<file path="src/rtl/alu_pkg.sv">
`default_nettype none
// ============================================================================
// Module   : alu_pkg
// Brief    : Shared ALU FunSel codes, flag bit positions and sequencer states.
// Revision : 1.0 - initial release
// ============================================================================
package alu_pkg;

    localparam logic [4:0] FS_PASS_A  = 5'b10000;
    localparam logic [4:0] FS_PASS_B  = 5'b10001;
    localparam logic [4:0] FS_NOT_A   = 5'b10010;
    localparam logic [4:0] FS_NOT_B   = 5'b10011;
    localparam logic [4:0] FS_ADD32   = 5'b10100;
    localparam logic [4:0] FS_ADDC32  = 5'b10101;
    localparam logic [4:0] FS_SUB32   = 5'b10110;
    localparam logic [4:0] FS_AND32   = 5'b10111;

    // Bit positions inside the {Z,C,N,O} flag nibble
    localparam int FLAG_Z = 3;
    localparam int FLAG_C = 2;
    localparam int FLAG_N = 1;
    localparam int FLAG_O = 0;

    typedef enum logic [1:0] {
        IDLE = 2'd0,
        STEP = 2'd1,
        FLAG = 2'd2
    } seq_state_t;

endpackage : alu_pkg
`default_nettype wire

</file>
<file path="src/rtl/alu_mul_sequencer.sv">
`default_nettype none
// ============================================================================
// Module   : alu_mul_sequencer
// Brief    : Shift-and-add unsigned multiplier that borrows the shared ALU
//            for every addition and optionally for the final flag update.
// Revision : 1.0 - initial release
// ============================================================================
module alu_mul_sequencer
    import alu_pkg::*;
#(
    parameter int         WIDTH      = 16,
    parameter logic [4:0] ADD_FUNSEL = FS_ADD32
) (
    input  logic             Clock,
    input  logic             Reset,
    input  logic             Start,
    input  logic [WIDTH-1:0] Multiplicand,
    input  logic [WIDTH-1:0] Multiplier,
    input  logic             SetFlags,
    output logic             Busy,
    output logic             Done,
    output logic [31:0]      Product,
    output logic [31:0]      ALU_A,
    output logic [31:0]      ALU_B,
    output logic [4:0]       ALU_FunSel,
    output logic             ALU_WF,
    input  logic [31:0]      ALUOut
);

    localparam int CW = (WIDTH > 1) ? $clog2(WIDTH) : 1;
    localparam logic [CW-1:0] c_last_count = CW'(WIDTH - 1);

    seq_state_t       r_state;
    seq_state_t       w_state_nxt;
    logic [31:0]      r_acc;
    logic [31:0]      r_mcand;
    logic [WIDTH-1:0] r_mplr;
    logic [CW-1:0]    r_count;
    logic             r_sf;
    logic             r_done;
    logic [31:0]      r_product;
    logic             w_last_step;

    // Stop early once no set multiplier bits remain above the current one
    assign w_last_step = ((r_mplr >> 1) == '0) || (r_count == c_last_count);

    always_ff @(posedge Clock or posedge Reset) begin
        if (Reset) begin
            r_state <= IDLE;
        end else begin
            r_state <= w_state_nxt;
        end
    end

    always_comb begin
        w_state_nxt = r_state;
        ALU_A       = '0;
        ALU_B       = '0;
        ALU_FunSel  = ADD_FUNSEL;
        ALU_WF      = 1'b0;
        case (r_state)
            IDLE: begin
                if (Start) begin
                    w_state_nxt = (Multiplier == '0) ? FLAG : STEP;
                end
            end
            STEP: begin
                ALU_A = r_acc;
                ALU_B = r_mcand;
                if (w_last_step) begin
                    w_state_nxt = FLAG;
                end
            end
            FLAG: begin
                ALU_A       = r_acc;
                ALU_WF      = r_sf;
                w_state_nxt = IDLE;
            end
            default: begin
                w_state_nxt = IDLE;
            end
        endcase
    end

    always_ff @(posedge Clock or posedge Reset) begin
        if (Reset) begin
            r_acc     <= '0;
            r_mcand   <= '0;
            r_mplr    <= '0;
            r_count   <= '0;
            r_sf      <= 1'b0;
            r_done    <= 1'b0;
            r_product <= '0;
        end else begin
            r_done <= (r_state == FLAG);
            case (r_state)
                IDLE: begin
                    if (Start) begin
                        r_acc   <= '0;
                        r_mcand <= {{(32-WIDTH){1'b0}}, Multiplicand};
                        r_mplr  <= Multiplier;
                        r_count <= '0;
                        r_sf    <= SetFlags;
                    end
                end
                STEP: begin
                    if (r_mplr[0]) begin
                        r_acc <= ALUOut;
                    end
                    r_mcand <= r_mcand << 1;
                    r_mplr  <= r_mplr >> 1;
                    r_count <= r_count + CW'(1);
                end
                FLAG: begin
                    r_product <= r_acc;
                end
                default: begin
                end
            endcase
        end
    end

    assign Busy    = (r_state != IDLE);
    assign Done    = r_done;
    assign Product = r_product;

endmodule : alu_mul_sequencer
`default_nettype wire

</file>
<file path="config.mk">
export PLATFORM = asap7
export DESIGN_NAME = alu_mul_sequencer
export DESIGN_NICKNAME = d
export VERILOG_FILES = /design/src/rtl/alu_pkg.sv /design/src/rtl/alu_mul_sequencer.sv
export SDC_FILE = /design/constraint.sdc
export NUM_CORES = 1
export LEC_CHECK = 0
export ABC_AREA = 1
export BUFFER_PORTS_ARGS = -buffer_cell BUFx3_ASAP7_75t_R
export CAP_MARGIN = 5
export CORE_AREA = 1 1 18.2 18.4
export CORNER = TC
export DETAILED_ROUTE_END_ITERATION = 7
export DIE_AREA = 0 0 19.2 19.4
export PLACE_DENSITY_LB_ADDON = 0.12
export RECOVER_POWER = 25
export SYNTH_ARGS = -nofsm -noshare
export SYNTH_HDL_FRONTEND = slang
export SYNTH_SLANG_ARGS = --single-unit
</file>
<file path="constraint.sdc">
# times in ps, capacitances in fF
create_clock -name Clock -period 480 [get_ports Clock]
set_clock_uncertainty 5 [all_clocks]
set_input_delay 48 -clock Clock [delete_from_list [all_inputs] [get_ports Clock]]
set_output_delay 48 -clock Clock [all_outputs]
set_load 3 [all_outputs]
</file>
Yosys cells after proc, flatten, opt, wreduce, memory -nomap -nowiden

Cells that the tools add are included.

Flip-flop bits (word level): 120
Input port bits: 68
Output and inout bits: 104
Logic and storage cells: 42

Add/sub/neg operators: 1
Eq/ne operators: 6
Multiplexer cells: 16
Reduce and logical (&&, ||, !) cells: 11

Operators with widths:

| kind                | number |
|---|---|
| $mux 32             | 5 |
| $pmux 32 s2         | 2 |
| $logic_not 16->1    | 2 |
| $pmux 16 s2         | 1 |
| $mux 16             | 1 |
| $pmux 4 s2          | 1 |
| $mux 2              | 3 |
| $ne 2x2->1 const B  | 3 |
| $reduce_and 2->1    | 3 |
| $add 4x1->4 const B | 1 |
| $eq 4x4->1 const B  | 1 |
| $mux 4              | 1 |
| $pmux 2 s2          | 1 |
| $reduce_bool 2->1   | 2 |
| $reduce_and 3->1    | 1 |
| $eq 2x1->1 const B  | 1 |
| $eq 2x2->1 const B  | 1 |
| $logic_not 2->1     | 1 |
| $reduce_or 2->1     | 1 |
| $logic_or 1x1->1    | 1 |
| $mux 1              | 1 |

Logic depth before layout (Yosys ltp)

Gate-level depths: netlist of run 1.

Depth after elaboration: 4
Depth in mapped cells: 8
Gate-level depth less buffers: 6

Least setup slack after synthesis of run 1

Ideal clock, no wire load.

Kind: reg2out
Start: register r_state[0]
End: output ALU_A[0]
Arrival: 227.7 ps
Required time: 427.0 ps
Slack: 199.3 ps
Stages on the path, launching flop included: 9
Buffers on the path: 3
Cell sequence: DFFASRHQNx1 -> BUFx6f -> INVx5 -> NAND2x2 -> INVx3 -> BUFx6f -> NOR2x2 -> BUFx6f -> NOR2x1

Cells in the longest elaborated chain, start to end: 3
Elaborated cells between the ends (all ways): 4
Those cells by class: eq/ne (2); mux (1); reduce/logical (1)

RTL lines:

| what                                            | RTL line                | RTL |
|---|---|---|
| start, declared                                 | alu_mul_sequencer.sv:33 | `seq_state_t r_state;` |
| start signal, assigned                          | alu_mul_sequencer.sv:51 | `r_state <= w_state_nxt;` |
| $eq 2x2->1 / $eq 2x1->1 (equally long branches) | alu_mul_sequencer.sv:61 | `case (r_state)` |
| $reduce_or 2->1 (no source line) *              | --                      |  |
| $mux 32 *                                       | alu_mul_sequencer.sv:61 |  |
| end, declared                                   | alu_mul_sequencer.sv:23 | `output logic [31:0] ALU_A,` |

Every way passes the cells marked *; elsewhere a longest branch is shown, timed or not.

Worst setup path in the final report of run 1

Start: register r_state[1]
End: output ALU_B[21]

Cells in the longest elaborated chain, start to end: 2

RTL lines:

| what          | RTL line                | RTL |
|---|---|---|
| $eq 2x1->1    | alu_mul_sequencer.sv:61 |  |
| $mux 32       | alu_mul_sequencer.sv:61 |  |
| end, declared | alu_mul_sequencer.sv:24 | `output logic [31:0] ALU_B,` |

Every way passes these cells.

==> results of run 1 <==
-- power breakdown --
part           internal, mW  total [mW]  switching (mW)
registers             0.437       0.547           0.110
logic                 0.330       0.804           0.475
clock network         0.178       0.316           0.138
-- worst reg2reg max path, stage delays in order, from the launching register on --
cell	delay [ps]
DFFASRHQNx1	74
BUFx3	57
NAND2x2	32
NOR2x1	35
AO21x2	97
NAND2x1	42
OAI21x1	16
-- cells by family after synthesis --
family / Yosys count / share of synthesized area [%]
compound gates: 158 / 17.15
simple gates: 214 / 22.27
xor+xnor: 1 / 0.1770
other cells: 2 / 0.09656
flops: 120 / 50.21
buf+inv: 148 / 10.09
-- per-stage QoR --
| stage | setup WS, ps | hold slack, ps | util [%] | instances |
|---|---|---|---|---|
| 6_report | 33.27 | 5.200 | 40.77 | 1128 |
| 2_1_floorplan | 105.1 | 50.90 | - | 766 |
| 5_1_grt | 13.19 | 0.4012 | 40.77 | 1128 |
| 3_3_place_gp | 98.84 | 60.26 | 37.27 | 1021 |
| 3_5_place_dp | 91.93 | 60.37 | 37.27 | 1021 |
| 4_1_cts | 2.203 | 0.4381 | 40.62 | 1121 |
-- routing by layer --
metal | up-vias | share of wire, % | routed length (um)
M7 | - | 0 | 0
M6 | 0 | 0 | 0
M5 | 0 | 4.1 | 84
M4 | 108 | 7.5 | 155
M3 | 288 | 47 | 968
M2 | 3543 | 41 | 851
M1 | 2584 | - | -
-- cells in the final DEF (no fill, tap or decap) --
cell type,netlist,layout
BUFx3,4,169
NOR2x1,137,137
TIEHIx1,1,122
DFFASRHQNx1,120,120
AO21x1,99,98
INVx1,99,97
BUFx2,28,77
OAI21x1,36,36
OR4x1,31,31
BUFx10,0,18
AOI21x1,17,17
NOR2x2,14,15
NAND2x1,14,14
AND2x2,12,12
INVx5,1,5
INVx3,1,5
TIELOx1,1,3
INVx4,0,3
NAND2x2,2,2
AND3x1,2,2
OA21x2,2,2
AO22x1,2,2
AO32x1,2,2
BUFx4,0,2
INVx6,0,2
BUFx6f,12,2
AO21x2,0,1
NAND3x1,1,1
INVx2,0,1
OR3x1,1,1
XOR2x2,1,1
-- timing repair --
| action | in CTS | in global routing |
|---|---|---|
| cloned | 0 | 1 |
| pin swaps | 1 | 0 |
| gates resized for setup | 0 | 2 |
| endpoints found under the setup margin | 3 | 37 |
| endpoints found under the hold margin | 99 | 6 |
| hold buffers | 68 | 6 |
-- sequential cells by signal (all words and copies together), names as in the netlist --
name	flops
Product	32
r_acc	32
r_mcand	32
r_mplr	16
r_count	4
r_state	2
Done	1
r_sf	1
-- cells in the mapped netlist (all sizes together) --
master and count:
NOR2 151, AOI21 17, OR4 31, AO21 99
AO32 2, INV 101, TIEHI 1, DFFASRHQN 120
OAI21 36, OR3 1, AND2 12, AND3 2
NAND2 16, TIELO 1, NAND3 1, OA21 2
BUF 47, AO22 2, XOR2 1
-- how the worst max path moves through the flow --
stage,slack (ps),to,from,cells after the start
after floorplan,105,Done,Reset,1
after global placement,99,ALU_A[3],r_state[1],5
after detailed placement,92,ALU_A[16],r_state[1],5
after CTS,2,ALU_A[16],r_state[1],5
after global routing,13,ALU_B[13],r_state[1],4
final,33,ALU_B[21],r_state[1],4
-- cell type report --
| class | instances | share of cell area, % |
|---|---|---|
| clock buffers | 20 | 3.182 |
| clock inverters | 12 | 0.9280 |
| inverters | 101 | 3.760 |
| multi-input cells | 374 | 29.79 |
| flip-flops and latches | 120 | 37.60 |
| well taps | 128 | 3.085 |
| tie cells | 125 | 4.520 |
| repair buffers | 248 | 17.13 |
==> flow_summary.ini, run 1 <==
[clock_tree]
clk_latency_ps = 85
clkSlewWorstSetupHoldPaths_ps = 16
cts_buffer_depth = 2
htreeDepth = 4
cts_buffers = 17
cts_sinks = 120
postCtsSetupRepairBufs = 0
tritoncts = built
cts-root-buf = BUFx4

[global_route]
m2_usage_pct = 15.38
grt_first_pass_wirelength_mm = 3.268
grt-ovfl-total = 0
grt_max_degree = 121
m4_usage_pct = 2.992
m3_usage_pct = 13.25
grt_pass1_vias = 6372
top_usage_layer = M2
grtUsageTotal_pct = 6.891

[final_layout]
fin_area_um2 = 121.0
multiInputGateArea_um2 = 36.04
drive_above_1_share_pct = 31.70
diodes = 0
regArea_um2 = 45.49
area_growth_pct = 33.52
final_nets = 1055
fillers = 1582

[setup_path]
crit_fanout = 53
end_kind = output port
cp_num_buf_inv = 2
worstPathArrival_ps = 394
crit_chain = NAND2x2, BUFx4, NOR2x1, BUFx3
crit_type = reg2out
start_kind = flip-flop
timing.rr.end = r_acc[31]
slowest_delay_ps = 94
r2r_cells = 6
slowest_stage = DFFASRHQNx1
path_delay_family = buffers and inverters
r2r_slack_ps = 113
r2r_start = r_state[0]
required_ps = 427

[synth]
synth_cell_type_count = 27
yosys-top-cells-area = DFFASRHQNx1 (50%), NOR2x1 (13%), AO21x1 (9.6%)
syn_inst = 643
yosysWarnings = 1
syn_area_per_cell_um2 = 0.1409
synth_seq_area_share_pct = 50.21
yosys.area.top_type = DFFASRHQNx1
synth_seq_cells = 120
synthesis.area_um2 = 90.60
yosysTopAreaCellShare_pct = 50.21

[floorplanning]
ioPinCount = 172
dieHeight_um = 19.40
die_w_um = 19.20
core_um2 = 296.7
rows = 64
initial_core_util_pct = 30.53
dieArea_um2 = 372.5

[route]
via_count = 6523
ant_nets = 0
wl_per_cell_um = 1.825
drt_iter0_drc = 85
totalWireLength_mm = 2.059
via_per_inst = 5.783
first_pass_iters = 4
drcViolationCount = 0

[power_and_ir_drop]
p_leak_nw = 86.54
powerDensity_nw_per_um2 = 13780
finalPower_mw = 1.667
vdd_drop_max_v = 0.004987

[placement]
placed_area_um2 = 110.6
gp_congestion = 0.5306
dp.final_hpwl_mm = 1.404
port_buffers = 166

[timing]
drv_slew = 121
finalCritPeriodShare_pct = 93.07
fmax_mhz = 2238
setup_viol = 0
fin_setup_tns_ps = 0
final-hold-violation-count = 0
finalCriticalPeriod_ps = 446.7
rsz0062_at_grt = false
max_slew_margin_pct = -70.00
worst_pin_slew_ps = 544.0

[hold_path]
min_to = r_acc[22]
hold_depth = 5
hp-class = in2reg
min_from = ALUOut[22]

[status]
violations = capacitance limit, slew limit
status = complete, but fails checks

[flow_run]
cap_viol_max_count = 1
No activity file was read; power rests on OpenSTA's default activity.
==> run 2, diff against run 1 <==
Settings changed: CORE_AREA 1 1 18.2 18.4 to 1 1 14.6 14.8, DIE_AREA 0 0 19.2 19.4 to 0 0 15.6 15.8.
==> run 2 against run 1 <==
Against the previous run:
- the run still ends with capacitance limit, slew limit unresolved
- cell area down 1.1%
- critical path depth did not move
- final cell count decreased by 3.1%
- total power grew 0.28%
- combinational power increased by 0.5%
- clock-buffer cell count increased by 3
- register-to-register slack worse by 6 ps
- global-route usage is 2.7 points higher
- first-iteration DRC count increased by 120%
==> flow_summary.ini, run 2 (synthesis gave the netlist of run 1 again) <==
[status]
status = complete, but fails checks
violations = capacitance limit, slew limit

[setup_path]
r2r_cells = 5
start_kind = flip-flop
crit_fanout = 53
crit_type = reg2out
required_ps = 427
end_kind = output port
worstPathArrival_ps = 425

[placement]
port_buffers = 166
gp_congestion = 0.5561
dp_cells = 993
placed_area_um2 = 109.7
place_ws_ps = 94.66
dp.final_hpwl_mm = 1.353

[timing]
worst_pin_slew_ps = 607.4
finalCritPeriodShare_pct = 99.67
drv_slew = 70
finalCriticalPeriod_ps = 478.4
setup_viol = 0
fmax_mhz = 2090
final-hold-violation-count = 0
holdWs_ps = 3.839
fin_ws_ps = 1.597
max_slew_margin_pct = -89.83
rsz0062_at_grt = false
fin_setup_tns_ps = 0

[route]
via_count = 6672
wl_per_cell_um = 1.752
ant_nets = 0
totalWireLength_mm = 1.915
drt_iter0_drc = 185
first_pass_iters = 2
drcViolationCount = 0
via_per_inst = 6.104

[final_layout]
final_nets = 1048
area_growth_pct = 32.06
diodes = 0
fin_util_pct = 65.39
regArea_um2 = 45.49
drive_above_1_share_pct = 31.12
fillers = 951
final_cells = 1093
multiInputGateArea_um2 = 36.04
final_common_cell = BUFx3
fin_area_um2 = 119.6
mostFrequentLayoutCells = BUFx3 (171), NOR2x1 (137), TIEHIx1 (122)

[floorplanning]
rows = 50
initial_core_util_pct = 49.51
dieHeight_um = 15.80
dieArea_um2 = 246.5
ioPinCount = 172
core_um2 = 183.0
die_w_um = 15.60

[power_and_ir_drop]
p_int_mw = 0.9606
power_frac_clock_pct = 19.0
power_frac_comb_pct = 48.3
pwr-share-seq_pct = 32.7
p_leak_nw = 86.06
vdd_drop_max_v = 0.004849
swShare_pct = 42.55
finalPower_mw = 1.672
powerDensity_nw_per_um2 = 13980
switching_power_mw = 0.7115

[flow_run]
cap_viol_max_count = 1

[global_route]
grt_max_degree = 70
grt_pass1_vias = 6371
grt-ovfl-total = 0
grtUsageTotal_pct = 9.604
grt_first_pass_wirelength_mm = 3.062

[clock_tree]
htreeDepth = 4
cts-root-buf = BUFx4
cts_sinks = 120
clk_latency_ps = 82
postCtsSetupRepairBufs = 0
cts_buffer_depth = 2
tritoncts = built
cts_buffers = 17
clkSlewWorstSetupHoldPaths_ps = 13

[hold_path]
hold_depth = 4
hp-class = in2reg
-- run 2: area by class of cell --
cell class / count / area share (%)
Sequential cell: 120 / 38.02
Clock buffer: 23 / 3.619
Timing Repair Buffer: 241 / 16.83
Multi-Input combinational cell: 374 / 30.12
Tap cell: 100 / 2.437
Inverter: 101 / 3.778
Clock inverter: 9 / 0.6215
Tie cell: 125 / 4.570
-- run 2: power by group through the flow --
stage / logic [mW] / registers, mW / clock network, mW
6_report: 0.808 / 0.547 / 0.318
5_1_grt: 0.845 / 0.555 / 0.331
4_1_cts: 0.807 / 0.547 / 0.321
3_5_place_dp: 0.796 / 0.552 / 0
3_3_place_gp: 0.785 / 0.551 / 0
2_1_floorplan: 0.669 / 0.536 / 0
-- run 2: what timing repair did --
| item | CTS | global route |
|---|---|---|
| hold endpoints to repair | 63 | 1 |
| setup endpoints to repair | 0 | 28 |
| resized for setup | 0 | 1 |
| hold buffers | 66 | 1 |
-- run 2: worst paths after layout --
check	startpoint	endpoint	slack [ps]
max	r_state[1]	ALU_B[15]	2
min	Multiplier[0]	r_mplr[0]	4
max reg2reg	r_state[1]	r_mcand[15]	107
min reg2reg	r_acc[5]	r_acc[5]	59
max in group asynchronous	Reset	r_acc[27]	55
min in group asynchronous	Reset	Product[23]	124
-- run 2: worst max-delay path, stage by stage, from the launching register on --
cell	delay, ps
DFFASRHQNx1	93
NAND2x2	32
BUFx3	75
NOR2x1	46
BUFx3	34
-- run 2: routing by layer --
layer	global-route usage (%)	wire, um
M7	0	0
M6	0	0
M5	3.097	83
M4	3.546	175
M3	19.57	949
M2	21.00	707
